`src/rtl/inc_add16_pkg.sv`:
```
// Shared constants and op-mode encoding for the 16-bit increment/add unit.
package inc_add16_pkg;

  localparam int WIDTH_DEF = 16;

  typedef enum logic {
    OP_ADD = 1'b0,
    OP_INC = 1'b1
  } op_mode_e;

endpackage : inc_add16_pkg

```
`src/rtl/inc_add16_unit_ha_cell.sv`:
```
// Gate-level half-adder cell; the only arithmetic primitive of the datapath.
module ha_cell (
  input  logic x,
  input  logic y,
  output logic s,
  output logic c
);

  assign s = x ^ y;
  assign c = x & y;

endmodule : ha_cell

```
`src/rtl/inc_add16_unit.sv`:
```
// Registered WIDTH-bit incrementer / adder built from half-adder cells, 1-cycle latency.
// Optional macro INC_ADD16_OVF_EN adds a registered signed-overflow output ovf.
module inc_add16_unit
  import inc_add16_pkg::*;
#(
  parameter int WIDTH = WIDTH_DEF
) (
  input  logic             clk,
  input  logic             rst_n,
  input  logic             in_valid,
  input  logic             op_inc,
  input  logic [WIDTH-1:0] a,
  input  logic [WIDTH-1:0] b,
  input  logic             cin,
  output logic             out_valid,
  output logic [WIDTH-1:0] sum,
`ifdef INC_ADD16_OVF_EN
  output logic             ovf,
`endif
  output logic             cout
);

  op_mode_e         op_mode;
  logic [WIDTH-1:0] inc_r;
  logic             inc_c_msb;
  logic             inc_cout;
  logic [WIDTH-1:0] add_s;
  logic             add_c_msb;
  logic             add_cout;

  logic [WIDTH-1:0] res_p0;
  logic             cout_p0;
  logic [WIDTH-1:0] sum_p1;
  logic             cout_p1;
  logic             vld_p1;

  assign op_mode = op_mode_e'(op_inc);

  // Stage p0: increment chain. Bit 0 is a plain inverter whose carry is a[0].
  assign inc_r[0] = ~a[0];

  for (genvar i = 1; i <= WIDTH - 2; i++) begin : g_inc
    logic ci;
    logic c;
    if (i == 1) begin : g_first
      assign ci = a[0];
    end else begin : g_next
      assign ci = g_inc[i-1].c;
    end
    ha_cell u_ha (.x(a[i]), .y(ci), .s(inc_r[i]), .c(c));
  end

  if (WIDTH == 2) begin : g_inc_short
    assign inc_c_msb = a[0];
  end else begin : g_inc_long
    assign inc_c_msb = g_inc[WIDTH-2].c;
  end

  assign inc_r[WIDTH-1] = a[WIDTH-1] ^ inc_c_msb;
  assign inc_cout       = a[WIDTH-1] & inc_c_msb;

  // Full-adder ripple: two half adders per bit, carries ORed.
  for (genvar i = 0; i < WIDTH; i++) begin : g_fa
    logic ci;
    logic hs;
    logic hc0;
    logic hc1;
    logic co;
    if (i == 0) begin : g_lsb
      assign ci = cin;
    end else begin : g_upper
      assign ci = g_fa[i-1].co;
    end
    ha_cell u_ha0 (.x(a[i]), .y(b[i]), .s(hs), .c(hc0));
    ha_cell u_ha1 (.x(hs), .y(ci), .s(add_s[i]), .c(hc1));
    assign co = hc0 | hc1;
  end

  assign add_c_msb = g_fa[WIDTH-1].ci;
  assign add_cout  = g_fa[WIDTH-1].co;

  always_comb begin
    res_p0  = add_s;
    cout_p0 = add_cout;
    if (op_mode == OP_INC) begin
      res_p0  = inc_r;
      cout_p0 = inc_cout;
    end
  end

`ifdef INC_ADD16_OVF_EN
  logic ovf_p0;
  logic ovf_p1;

  // Signed overflow is carry into the MSB differing from carry out of it.
  always_comb begin
    ovf_p0 = add_c_msb ^ add_cout;
    if (op_mode == OP_INC) begin
      ovf_p0 = inc_c_msb ^ inc_cout;
    end
  end

  always_ff @(posedge clk or negedge rst_n) begin
    if (!rst_n) begin
      ovf_p1 <= 1'b0;
    end else if (in_valid) begin
      ovf_p1 <= ovf_p0;
    end
  end

  assign ovf = ovf_p1;
`else
  logic unused_msb_carry;
  assign unused_msb_carry = add_c_msb;
`endif

  // Stage p1: result register; data holds whenever no new operation arrives.
  always_ff @(posedge clk or negedge rst_n) begin
    if (!rst_n) begin
      vld_p1  <= 1'b0;
      sum_p1  <= '0;
      cout_p1 <= 1'b0;
    end else begin
      vld_p1 <= in_valid;
      if (in_valid) begin
        sum_p1  <= res_p0;
        cout_p1 <= cout_p0;
      end
    end
  end

  assign out_valid = vld_p1;
  assign sum       = sum_p1;
  assign cout      = cout_p1;

endmodule : inc_add16_unit

```
`config.mk`:
```
export PLATFORM = ihp-sg13g2
export DESIGN_NAME = inc_add16_unit
export DESIGN_NICKNAME = d
export VERILOG_FILES = /design/src/rtl/inc_add16_pkg.sv /design/src/rtl/inc_add16_unit_ha_cell.sv /design/src/rtl/inc_add16_unit.sv
export SDC_FILE = /design/constraint.sdc
export NUM_CORES = 1
export LEC_CHECK = 0
export BUFFER_PORTS_ARGS = -buffer_cell sg13g2_buf_2
export CAP_MARGIN = 20
export CORE_MARGIN = 17
export CORE_UTILIZATION = 55
export DETAILED_ROUTE_END_ITERATION = 10
export GPL_TIMING_DRIVEN = 0
export HOLD_SLACK_MARGIN = 0.12
export PLACE_DENSITY = 0.86
export SETUP_SLACK_MARGIN = 0.02
export SKIP_CTS_REPAIR_TIMING = 1
export SLEW_MARGIN = 25
export SYNTH_ARGS = -nofsm -noshare
export SYNTH_HDL_FRONTEND = slang
export SYNTH_SLANG_ARGS = --single-unit
```
`constraint.sdc`:
```
create_clock -name clk -period 1.9 [get_ports clk]
set_input_delay 0.095 -clock clk [delete_from_list [all_inputs] [get_ports clk]]
set_output_delay 0.095 -clock clk [all_outputs]
set_load 0.005 [all_outputs]
```
* Yosys cells after proc, flatten, opt, wreduce, memory -nomap -nowiden
Cells that the tools add are included.
** Operators by class
- Mux-type cells :: 2
- Bitwise operators :: 111
** Operator list (count)
- $and 1x1->1 :: 47
- $xor 1x1->1 :: 47
- $mux 16 :: 1
- $or 1x1->1 :: 16
- $mux 1 :: 1
- $not 1->1 :: 1
** Word-level totals
- Register bits :: 18
- Input bits :: 37
- Output and inout bits :: 18

* Longest topological paths before layout
Gate-level depths: netlist of the first run.
- Depth in word-level cells :: 34
- Mapped depth :: 11

* Modules after synthesis
Synthesis of the first run repeated with hierarchy kept, for this count alone.
** Second synthesis, totals
- Cell total of the unflattened synthesis :: 201
- Area total of the unflattened synthesis :: 3013.7 um^2
** Modules (own cells, without submodules)
- inc_add16_unit :: times used 1, cells an instance 109, area an instance 1928.7 um^2
- ha_cell :: times used 46, cells an instance 2, area an instance 23.6 um^2

* Worst setup path before layout of the first run
OpenSTA, ideal clock, no wires.
- Path kind :: input-to-reg
- From :: input cin
- To :: register sum_p1[13], in the netlist sum[13]
- Setup time :: 125 ps
- Data arrival time :: 1334 ps
- Required time :: 1775 ps
- Slack :: 441 ps
- Cell stages on the path :: 10
- Buffers on the path :: 0
- Cells stage by stage :: a21oi_2 nor3_2 o21ai_1 nor3_1 nor3_2 a221oi_1 nand2_2 a221oi_1 a21o_1 nand3_1
** On the way
- Longest elaborated chain between the ends :: 28
** Ends and longest elaborated chain
- start, declared :: RTL line inc_add16_unit.sv:14 : input logic cin,
- $and 1x1->1 :: RTL line inc_add16_unit_ha_cell.sv:10 : assign c = x & y;
- $or 1x1->1 :: RTL line inc_add16_unit.sv:76 : assign co = hc0 | hc1;
- $and 1x1->1 :: RTL line inc_add16_unit_ha_cell.sv:10
- $or 1x1->1 :: RTL line inc_add16_unit.sv:76
- $and 1x1->1 :: RTL line inc_add16_unit_ha_cell.sv:10
- $or 1x1->1 :: RTL line inc_add16_unit.sv:76
- $and 1x1->1 :: RTL line inc_add16_unit_ha_cell.sv:10
- $or 1x1->1 :: RTL line inc_add16_unit.sv:76
- [12 not listed]
- $and 1x1->1 :: RTL line inc_add16_unit_ha_cell.sv:10
- $or 1x1->1 :: RTL line inc_add16_unit.sv:76
- $and 1x1->1 :: RTL line inc_add16_unit_ha_cell.sv:10
- $or 1x1->1 :: RTL line inc_add16_unit.sv:76
- $and 1x1->1 :: RTL line inc_add16_unit_ha_cell.sv:10
- $or 1x1->1 :: RTL line inc_add16_unit.sv:76
- $xor 1x1->1 :: RTL line inc_add16_unit_ha_cell.sv:9 : assign s = x ^ y;
- $mux 16 :: RTL line inc_add16_unit.sv:85 : if (op_mode == OP_INC) begin
- end signal, assigned :: RTL line inc_add16_unit.sv:126 : sum_p1 <= res_p0;
- end, declared :: RTL line inc_add16_unit.sv:33 : logic [WIDTH-1:0] sum_p1;
Every way passes these cells.
A chain may end at the register's enable or synchronous reset.

* Worst setup path in the final report of the first run
- From :: input a[0]
- To :: register sum_p1[13], in the netlist sum[13]
** On the way
- Longest elaborated chain between the ends :: 29
- Elaborated cells between the ends (all ways) :: 43
- Those cells by class :: mux: 1; bitwise: 42
** Ends and longest elaborated chain
- start, declared :: RTL line inc_add16_unit.sv:12 : input logic [WIDTH-1:0] a,
- $xor 1x1->1 :: RTL line inc_add16_unit_ha_cell.sv:9
- $and 1x1->1 :: RTL line inc_add16_unit_ha_cell.sv:10
- $or 1x1->1 :: RTL line inc_add16_unit.sv:76
- $and 1x1->1 :: RTL line inc_add16_unit_ha_cell.sv:10
- $or 1x1->1 :: RTL line inc_add16_unit.sv:76
- $and 1x1->1 :: RTL line inc_add16_unit_ha_cell.sv:10
- $or 1x1->1 :: RTL line inc_add16_unit.sv:76
- $and 1x1->1 :: RTL line inc_add16_unit_ha_cell.sv:10
- [13 not listed]
- $and 1x1->1 :: RTL line inc_add16_unit_ha_cell.sv:10
- $or 1x1->1 :: RTL line inc_add16_unit.sv:76
- $and 1x1->1 :: RTL line inc_add16_unit_ha_cell.sv:10
- $or 1x1->1 :: RTL line inc_add16_unit.sv:76
- $and 1x1->1 :: RTL line inc_add16_unit_ha_cell.sv:10
- $or 1x1->1 :: RTL line inc_add16_unit.sv:76
- $xor 1x1->1 :: RTL line inc_add16_unit_ha_cell.sv:9
- $mux 16 * :: RTL line inc_add16_unit.sv:85
Every way passes the cells marked *; elsewhere a longest branch is shown, timed or not.

==> results.cfg, run 1 <==
[drt]
drt_pass1_iterations = 4
ant_nets = 0
wl_metal3_um = 2940
drt_drc_violations_left = 0
wl_per_cell_um = 20.7
metal4WireLength_um = 149
postRouteWirelength_um = 6880
vias_per_cell = 5.96
drt_iter0_drc = 118
num_vias = 1986
wl_metal2_um = 3760

[clock_tree]
cts.sinks = 18
cts_tree = done
cts_buffers = 5
clk_pin_slew_ns = 0.04
clk_latency_ns = 0.18
cts_root_buffer = buf_4
cts_buffer_depth = 2
htree_levels = 2

[cells_and_area]
num-nets-final = 370
finish.utilization_pct = 68.1
final_common_cell = buf_2
antennaDiodeCount = 0
multiInputGateArea_sq_um = 2290
syn_to_final_growth_pct = 19.8
n_fill_cell = 294
drive_above_1_share_pct = 19.5
final_cell_mix = 52 x buf_2, 27 x nor2_1, 26 x a21oi_1, 24 x o21ai_1
fin_cells = 333
ff_latch_area_sq_um = 882

[floorplanning]
num_rows = 20
io_pins = 55
die_w_um = 112
die_y_um = 112
num_tap_cells = 0
coreArea_sq_um = 5840
initial_core_util_pct = 56.9
die-area_sq_um = 12500

[global_routing]
globalRouteOverflowTotal = 0
grt_use_metal3_pct = 11.3
globalRoute.busiestLayer = Metal2
grt_max_degree = 9
use_metal2_pct = 20.6
grtUsageTotal_pct = 7.68
grt.metal4_usage_pct = 0
grt_pass1_wl_um = 11200
grt_pass1_vias = 1940
antenna_found_initial = 0

[worst_setup_path]
r2r_slack_ns = 1.42
worstPathMaxFanout = 7
start_kind = input pin
arrival_ns = 1.72
cp-startpoint = a[0]
ff2ff_path_depth = 2
critPathRequiredTime_ns = 1.97
worstSetupPathType = input pin to flop
cp-end-kind = flop
reg2reg_from = sum[15]

[run]
maxCapViolations = 0

[sta]
finalHoldViolCount = 0
period_needed_ns = 1.65
drv_fanout = 0
finClkSkew_ns = 0
slew_headroom_pct = 90.3
rsz0062_at_grt = no
tightest_slew_ns = 0.242
fin_hold_ws_ns = 0.128
finalCritPeriodShare_pct = 87.0
slew_violations = 0
fmax_mhz = 605
finalSetupTns_ns = 0
setup_violations = 0

[outcome]
status = complete, no violations

[synth]
synth.ff_latch_count = 18
synth_nets = 298
syn_avg_cell_area_sq_um = 12.7
yosysSeqAreaShare_pct = 26.5
ys_types = 31
syn_inst = 261
synth_flop_cell = dfrbpq_1
yosys_warnings = 1
synth_area_sq_um = 3320

[placed_design]
place_congestion = 0.472
io_buffer_count = 51
dp_hpwl_um = 5710
placed_cells = 325

[pwr]
p_per_area_nw_per_um2 = 278
ir_worst_vdd_uv = 921
power.leakage_uw = 0.139
power_uw = 1110

[hold_path]
holdCritPathClass = input pin to flop
min_from = a[13]
min_path_cells = 3
[final cells by class]
class | count | area share (%)
Multi-Input combinational cell | 221 | 57.6
Sequential cell | 18 | 22.2
Timing Repair Buffer | 65 | 14.4
Inverter | 11 | 1.50
Buffer | 11 | 2.23
Clock buffer | 5 | 1.82
Clock inverter | 2 | 0.273
[metrics by stage]
step | setup slack, ns | cell area, sq um
2_1_floorplan | 0.441 | 3320
3_3_place_gp | 0.105 | 3790
3_5_place_dp | 0.0840 | 3880
4_1_cts | 0.271 | 3960
5_1_grt | 0.117 | 3980
6_report | 0.247 | 3980
[path summary, 6_finish.rpt]
kind                             end
min reg2reg                   sum[2]
max                          sum[13]
max reg2reg                  sum[15]
max in group asynchronous  out_valid
min                          sum[13]
min in group asynchronous     sum[9]
[power by group]
group	switching, uW	total [uW]	internal, uW
registers	20.3	598	578
logic	166	323	156
clock network	86.4	186	99.7
total	273	1110	834
[synthesized netlist by cell type (7+ instances only)]
master    count  area share [%]
xnor2_1      17             7.4
dfrbpq_1     18              27
a21oi_1      26             7.1
nand2_1      22             4.8
nor3_1        8             2.2
nand3_1      14             3.8
inv_1        11             1.8
a21o_1        7             2.7
nor2_1       27             5.9
buf_1         9             2.0
xor2_1        9             3.9
o21ai_1      24             6.6
and2_1        9             2.5
mux2_1        8             4.4
[registers in the layout, indices dropped and copies added, names as in the netlist]
signal     cells
cout           1
sum           16
out_valid      1
[cells by family (layout without fill, tap and decap cells)]
kind of cell           Yosys count  in the layout  synth area share (%)
AO/OA/AOI/OAI                   68             68                  20.6
multiplexers                     8              8                  4.37
flip-flops                      18             18                  26.5
buffers and inverters           22             94                  4.48
XOR/XNOR                        26             26                  11.4
AND/OR/NAND/NOR                119            119                  32.7
[worst max-delay path, stage by stage]
cell and delay (ns):
buf_2 0.10, a21oi_2 0.08, nor3_2 0.12, o21ai_1 0.15
nor3_1 0.23, nor3_2 0.15, a221oi_1 0.24, nand2_2 0.11
a221oi_1 0.20, a21o_1 0.16, nand3_1 0.07
[metal layers]
layer | vias to the layer above | share of wire (%)
Metal3 | 48 | 43
Metal5 | - | 0.47
Metal4 | 4 | 2.2
Metal1 | 1079 | -
Metal2 | 855 | 55
No activity file was read; power rests on OpenSTA's default activity.
==> run 2, diff against run 1 <==
--- a/config.mk
+++ b/config.mk
@@ -8,7 +8,7 @@
 export BUFFER_PORTS_ARGS = -buffer_cell sg13g2_buf_2
 export CAP_MARGIN = 20
 export CORE_MARGIN = 17
-export CORE_UTILIZATION = 55
+export CORE_UTILIZATION = 54
 export DETAILED_ROUTE_END_ITERATION = 10
 export GPL_TIMING_DRIVEN = 0
 export HOLD_SLACK_MARGIN = 0.12
@@ -18,4 +18,5 @@
 export SLEW_MARGIN = 25
 export SYNTH_ARGS = -nofsm -noshare
 export SYNTH_HDL_FRONTEND = slang
+export SYNTH_HIERARCHICAL = 1
 export SYNTH_SLANG_ARGS = --single-unit
==> run 2 against run 1 <==
  * The flow now finishes with violations (negative setup slack)
  * Combinational power is 23% higher
  * Critical path depth is 25 higher
  * Clock skew stayed put
  * Routed wire length is 1.9% lower
  * Core utilization is 8.1 points higher
  * Clock-buffer cell count stayed put
  * Cell area is 2.3% higher
  * Sequential power is 3% lower
  * Register-to-register slack better by 0.03 ns
  * Via count is 20% lower
  * Maximum frequency is 52% lower
  * Critical path type unchanged
==> results.cfg, run 2 <==
[synth]
ys_types = 16
yosys.area.top_type = dfrbpq_1
synth_area_leaders = dfrbpq_1 29%, xor2_1 22%, and2_1 14%
synth_area_sq_um = 3010
syn_avg_cell_area_sq_um = 15.0
synth_flop_cell = dfrbpq_1
syn_inst = 201
yosysSeqAreaShare_pct = 29.3
synthTopCellsByCount = 46 x and2_1, 46 x xor2_1, 26 x a21oi_1
yosys_warnings = 49
synth_nets = 238
yosysTopAreaCellShare_pct = 29.3
synth.ff_latch_count = 18

[worst_setup_path]
crit_slowest_cell = or2_1
ff2ff_path_depth = 2
r2r_slack_ns = 1.45
critPathRequiredTime_ns = 1.97
crit_top_cell = and2_1
worstPathMaxFanout = 2
worstSetupPathType = input pin to flop
cp-startpoint = b[0]
worstReg2RegEnd = sum[5]
start_kind = input pin
crit_buf_inv = 1
cp-end-kind = flop
arrival_ns = 3.49
reg2reg_from = sum[5]
path_delay_family = simple AND/OR/NAND/NOR gates
critPathMaxStageDelay_ns = 0.12
cp.depth = 36
crit_end = cout

[cells_and_area]
n_fill_cell = 253
antennaDiodeCount = 0
final_common_cell = buf_2
fin_cells = 307
final_cell_mix = 54 x buf_2, 46 x and2_1, 46 x xor2_1, 44 x buf_1
largest_reg_flops = 16
drive_above_1_share_pct = 32.2
syn_to_final_growth_pct = 35.2
num-nets-final = 344

[clock_tree]
clk_latency_ns = 0.18
cts.sinks = 18
cts_tree = done
cts_root_buffer = buf_4
clk_pin_slew_ns = 0.04
cts_buffers = 5
cts_buffer_depth = 2
htree_levels = 2

[placed_design]
dp_hpwl_um = 5010
place_congestion = 0.508
io_buffer_count = 53
dp_slack_ns = -1.77
placed_cells = 262

[pwr]
ir_worst_vdd_uv = 1340
power.leakage_uw = 0.112
p_per_area_nw_per_um2 = 286
power_uw = 1160

[floorplanning]
die_y_um = 109
die_w_um = 109
io_pins = 55
num_rows = 19
initial_core_util_pct = 56.4
die-area_sq_um = 11800
coreArea_sq_um = 5340
num_tap_cells = 0

[sta]
drv_fanout = 0
rsz0062_at_grt = yes
finClkSkew_ns = 0
fin_ws_ns = -1.53
fmax_mhz = 292
tightest_slew_ns = 0.279
finalHoldViolCount = 0
fin_hold_ws_ns = 0.138
slew_headroom_pct = 88.9
slew_violations = 0
finalCritPeriodShare_pct = 180
setup_violations = 11
period_needed_ns = 3.43

[global_routing]
globalRouteOverflowTotal = 0
grt_pass1_vias = 1416
grt_pass1_wl_um = 9060
grt_max_degree = 9
antenna_found_initial = 0
grtUsageTotal_pct = 6.83

[drt]
ant_nets = 0
postRouteWirelength_um = 6750
drt_iter0_drc = 68
drt_pass1_iterations = 4
vias_per_cell = 5.17
num_vias = 1588
wl_per_cell_um = 22.0
drt_drc_violations_left = 0

[run]
maxCapViolations = 0

[hold_path]
holdCritPathClass = input pin to flop

[outcome]
status = finished, violations left
violations = negative setup slack
-- run 2: changes by cell type in the layout (fill, tap and decap cells not counted), sizes merged, moves of 10 or more --
cell,change
and2,+37
xor2,+37
buf,+30
o21ai,-24
nand2,-22
xnor2,-16
nand3,-14
nor2b,+12
nor2,-11
inv,-10
nor3,-10
or2,+10
-- run 2: worst min-delay path by stage --
stage / from / endpoint / slack [ns] / cells past startpoint
final: a[0] / sum[0] / 0.14 / 3
after global routing: a[0] / sum[0] / 0.14 / 3
after floorplan: in_valid / out_valid / 0.13 / 0
after global placement: in_valid / out_valid / 0.20 / 1
after CTS: in_valid / out_valid / 0.01 / 1
after detailed placement: in_valid / out_valid / 0.21 / 1
-- run 2: power by group --
group | switching (uW) | total (uW) | internal, uW
clock | 87.8 | 188 | 99.8
sequential | 16.3 | 580 | 564
combinational | 164 | 397 | 233
total | 268 | 1160 | 896
-- run 2: layout make-up --
class | instances | area (sq um) | share of cell area, %
clock buffers | 5 | 72.6 | 1.78
inverters | 1 | 5.44 | 0.134
flip-flops and latches | 18 | 882 | 21.6
multi-input cells | 174 | 1990 | 48.8
plain buffers | 8 | 210 | 5.17
clock inverters | 2 | 10.9 | 0.267
repair buffers | 99 | 905 | 22.2
-- run 2: routing by layer --
| metal | vias up | track usage [%] | wire (um) |
|---|---|---|---|
| Metal5 | - | 0 | 0 |
| Metal4 | 0 | 0 | 257 |
| Metal3 | 54 | 9.34 | 2310 |
| Metal2 | 671 | 19.4 | 4180 |
| Metal1 | 863 | - | - |
-- run 2: worst register-to-register path, delay by kind of cell, from the launching register on --
kind / cells / stage delay, ns
AO/OA/AOI/OAI: 1 / 0.09
flip-flops: 1 / 0.18
AND/OR/NAND/NOR: 1 / 0.04
-- run 2: metrics by stage --
| step | util, % | cell area, sq um | setup TNS (ns) |
|---|---|---|---|
| floorplan | - | 3010 | -7.73 |
| global placement | 65.4 | 3490 | -10.08 |
| detailed placement | 66.5 | 3550 | -10.95 |
| CTS | 68.0 | 3640 | -9.03 |
| global route | 76.2 | 4070 | -11.86 |
| finish | 76.2 | 4070 | -9.95 |
-- run 2: logic make-up after synthesis --
group	synth area share, %
AND/OR/NAND/NOR	28.9
XOR/XNOR	22.6
AO/OA/AOI/OAI	10.2
flip-flops	29.3
buffers and inverters	7.16
multiplexers	1.81
==> run 3, diff against run 2 <==
--- a/config.mk
+++ b/config.mk
@@ -13,7 +13,7 @@
 export GPL_TIMING_DRIVEN = 0
 export HOLD_SLACK_MARGIN = 0.12
 export PLACE_DENSITY = 0.86
-export SETUP_SLACK_MARGIN = 0.02
+export SETUP_SLACK_MARGIN = 0.2
 export SKIP_CTS_REPAIR_TIMING = 1
 export SLEW_MARGIN = 25
 export SYNTH_ARGS = -nofsm -noshare
==> run 3 against run 2 <==
  * The flow still finishes with violations (negative setup slack)
  * Global-route usage shrank 0.13 points
  * Clock skew is the same
  * Clock power barely moved
  * Largest power group unchanged
==> results.cfg, run 3 (synthesis results as in run 2) <==
[drt]
drt_drc_violations_left = 0
ant_nets = 0
wl_per_cell_um = 21.2
drt_pass1_iterations = 4
num_vias = 1377
vias_per_cell = 4.99
drt_iter0_drc = 65
postRouteWirelength_um = 5860

[worst_setup_path]
cp-end-kind = flop
start_kind = input pin
worstSetupPathType = input pin to flop
reg2reg_from = sum[11]
arrival_ns = 3.49
worstPathMaxFanout = 2
crit_top_cell = and2_1
crit_slowest_cell = or2_1
critPathRequiredTime_ns = 1.97
cp-startpoint = b[0]
crit_end = cout
worstReg2RegEnd = sum[11]
r2r_slack_ns = 1.44
ff2ff_path_depth = 2
critPathMaxStageDelay_ns = 0.12

[floorplanning]
num_tap_cells = 0
die_y_um = 109
num_rows = 19
coreArea_sq_um = 5340
io_pins = 55
die-area_sq_um = 11800
die_w_um = 109
initial_core_util_pct = 56.4

[global_routing]
grt_pass1_wl_um = 8950
grtUsageTotal_pct = 6.70
antenna_found_initial = 0
globalRouteOverflowTotal = 0
grt_max_degree = 9
grt_pass1_vias = 1437

[cells_and_area]
multiInputGateArea_sq_um = 1990
drive_above_1_share_pct = 35.9
syn_to_final_growth_pct = 27.4
n_fill_cell = 250
num-nets-final = 313
antennaDiodeCount = 0
largest_reg_flops = 16
final_cell_mix = 54 x buf_2, 46 x and2_1, 46 x xor2_1, 18 x a21oi_2, 18 x dfrbpq_1
final_common_cell = buf_2
ff_latch_area_sq_um = 882

[sta]
finalHoldViolCount = 0
finalCritPeriodShare_pct = 180
drv_fanout = 0
finalSetupTns_ns = -8.29
finClkSkew_ns = 0
slew_violations = 0
setup_violations = 10
fin_ws_ns = -1.52
period_needed_ns = 3.42
fmax_mhz = 292
slew_headroom_pct = 89.1
tightest_slew_ns = 0.274
rsz0062_at_grt = yes

[clock_tree]
htree_levels = 2
clk_latency_ns = 0.18
cts_buffers = 5
clk_pin_slew_ns = 0.04
cts.sinks = 18
cts_buffer_depth = 2
cts_root_buffer = buf_4
cts_tree = done

[hold_path]
holdCritPathClass = input pin to flop

[pwr]
power.leakage_uw = 0.126
ir_worst_vdd_uv = 3950
p_per_area_nw_per_um2 = 293

[run]
maxCapViolations = 0

[outcome]
status = finished, violations left
violations = negative setup slack

[placed_design]
dp_hpwl_um = 4820
io_buffer_count = 53
place_congestion = 0.489
dp_slack_ns = -1.78
-- run 3: layer usage --
metal	vias to the layer above	track usage (%)	wire length, um
Metal1	799	-	-
Metal2	564	18.1	3610
Metal3	10	9.87	2180
Metal4	4	0	23
Metal5	-	0	43
-- run 3: final cells by class --
type / count / area share [%]
repair buffers: 68 / 17.5
multi-input cells: 174 / 51.7
plain buffers: 8 / 5.48
flip-flops and latches: 18 / 23.0
inverters: 1 / 0.142
clock buffers: 5 / 1.89
clock inverters: 2 / 0.284
-- run 3: critical path, delay by kind of cell --
family / cells / cell delay [ns]
AND/OR/NAND/NOR: 32 / 3.06
XOR/XNOR: 1 / 0.11
AO/OA/AOI/OAI: 1 / 0.05
buffers and inverters: 1 / 0.06
multiplexers: 1 / 0.12
-- run 3: report_power, final --
part / internal, uW / switching, uW
Combinational: 212 / 145
Clock: 99.8 / 88.4
Sequential: 564 / 15.8
-- run 3: worst min path at each step --
stage | startpoint | endpoint | slack, ns | cells after the start
floorplan | in_valid | out_valid | 0.13 | 0
global placement | in_valid | out_valid | 0.20 | 1
detailed placement | in_valid | out_valid | 0.21 | 1
CTS | in_valid | out_valid | 0.01 | 1
global route | a[0] | sum[0] | 0.15 | 3
finish | a[0] | sum[0] | 0.15 | 3
-- run 3: metrics by stage --
step / power, uW / cell area [sq um] / hold WS (ns) / util, % / cells
final: 1120 / 3840 / 0.151 / 71.9 / 276
after global routing: 1180 / 3840 / 0.150 / 71.9 / 276
after CTS: 1110 / 3640 / 0.0131 / 68.2 / 270
after detailed placement: 916 / 3560 / 0.211 / 66.6 / 263
after global placement: 899 / 3490 / 0.203 / 65.4 / 254
after floorplan: 798 / 3010 / 0.127 / - / 201
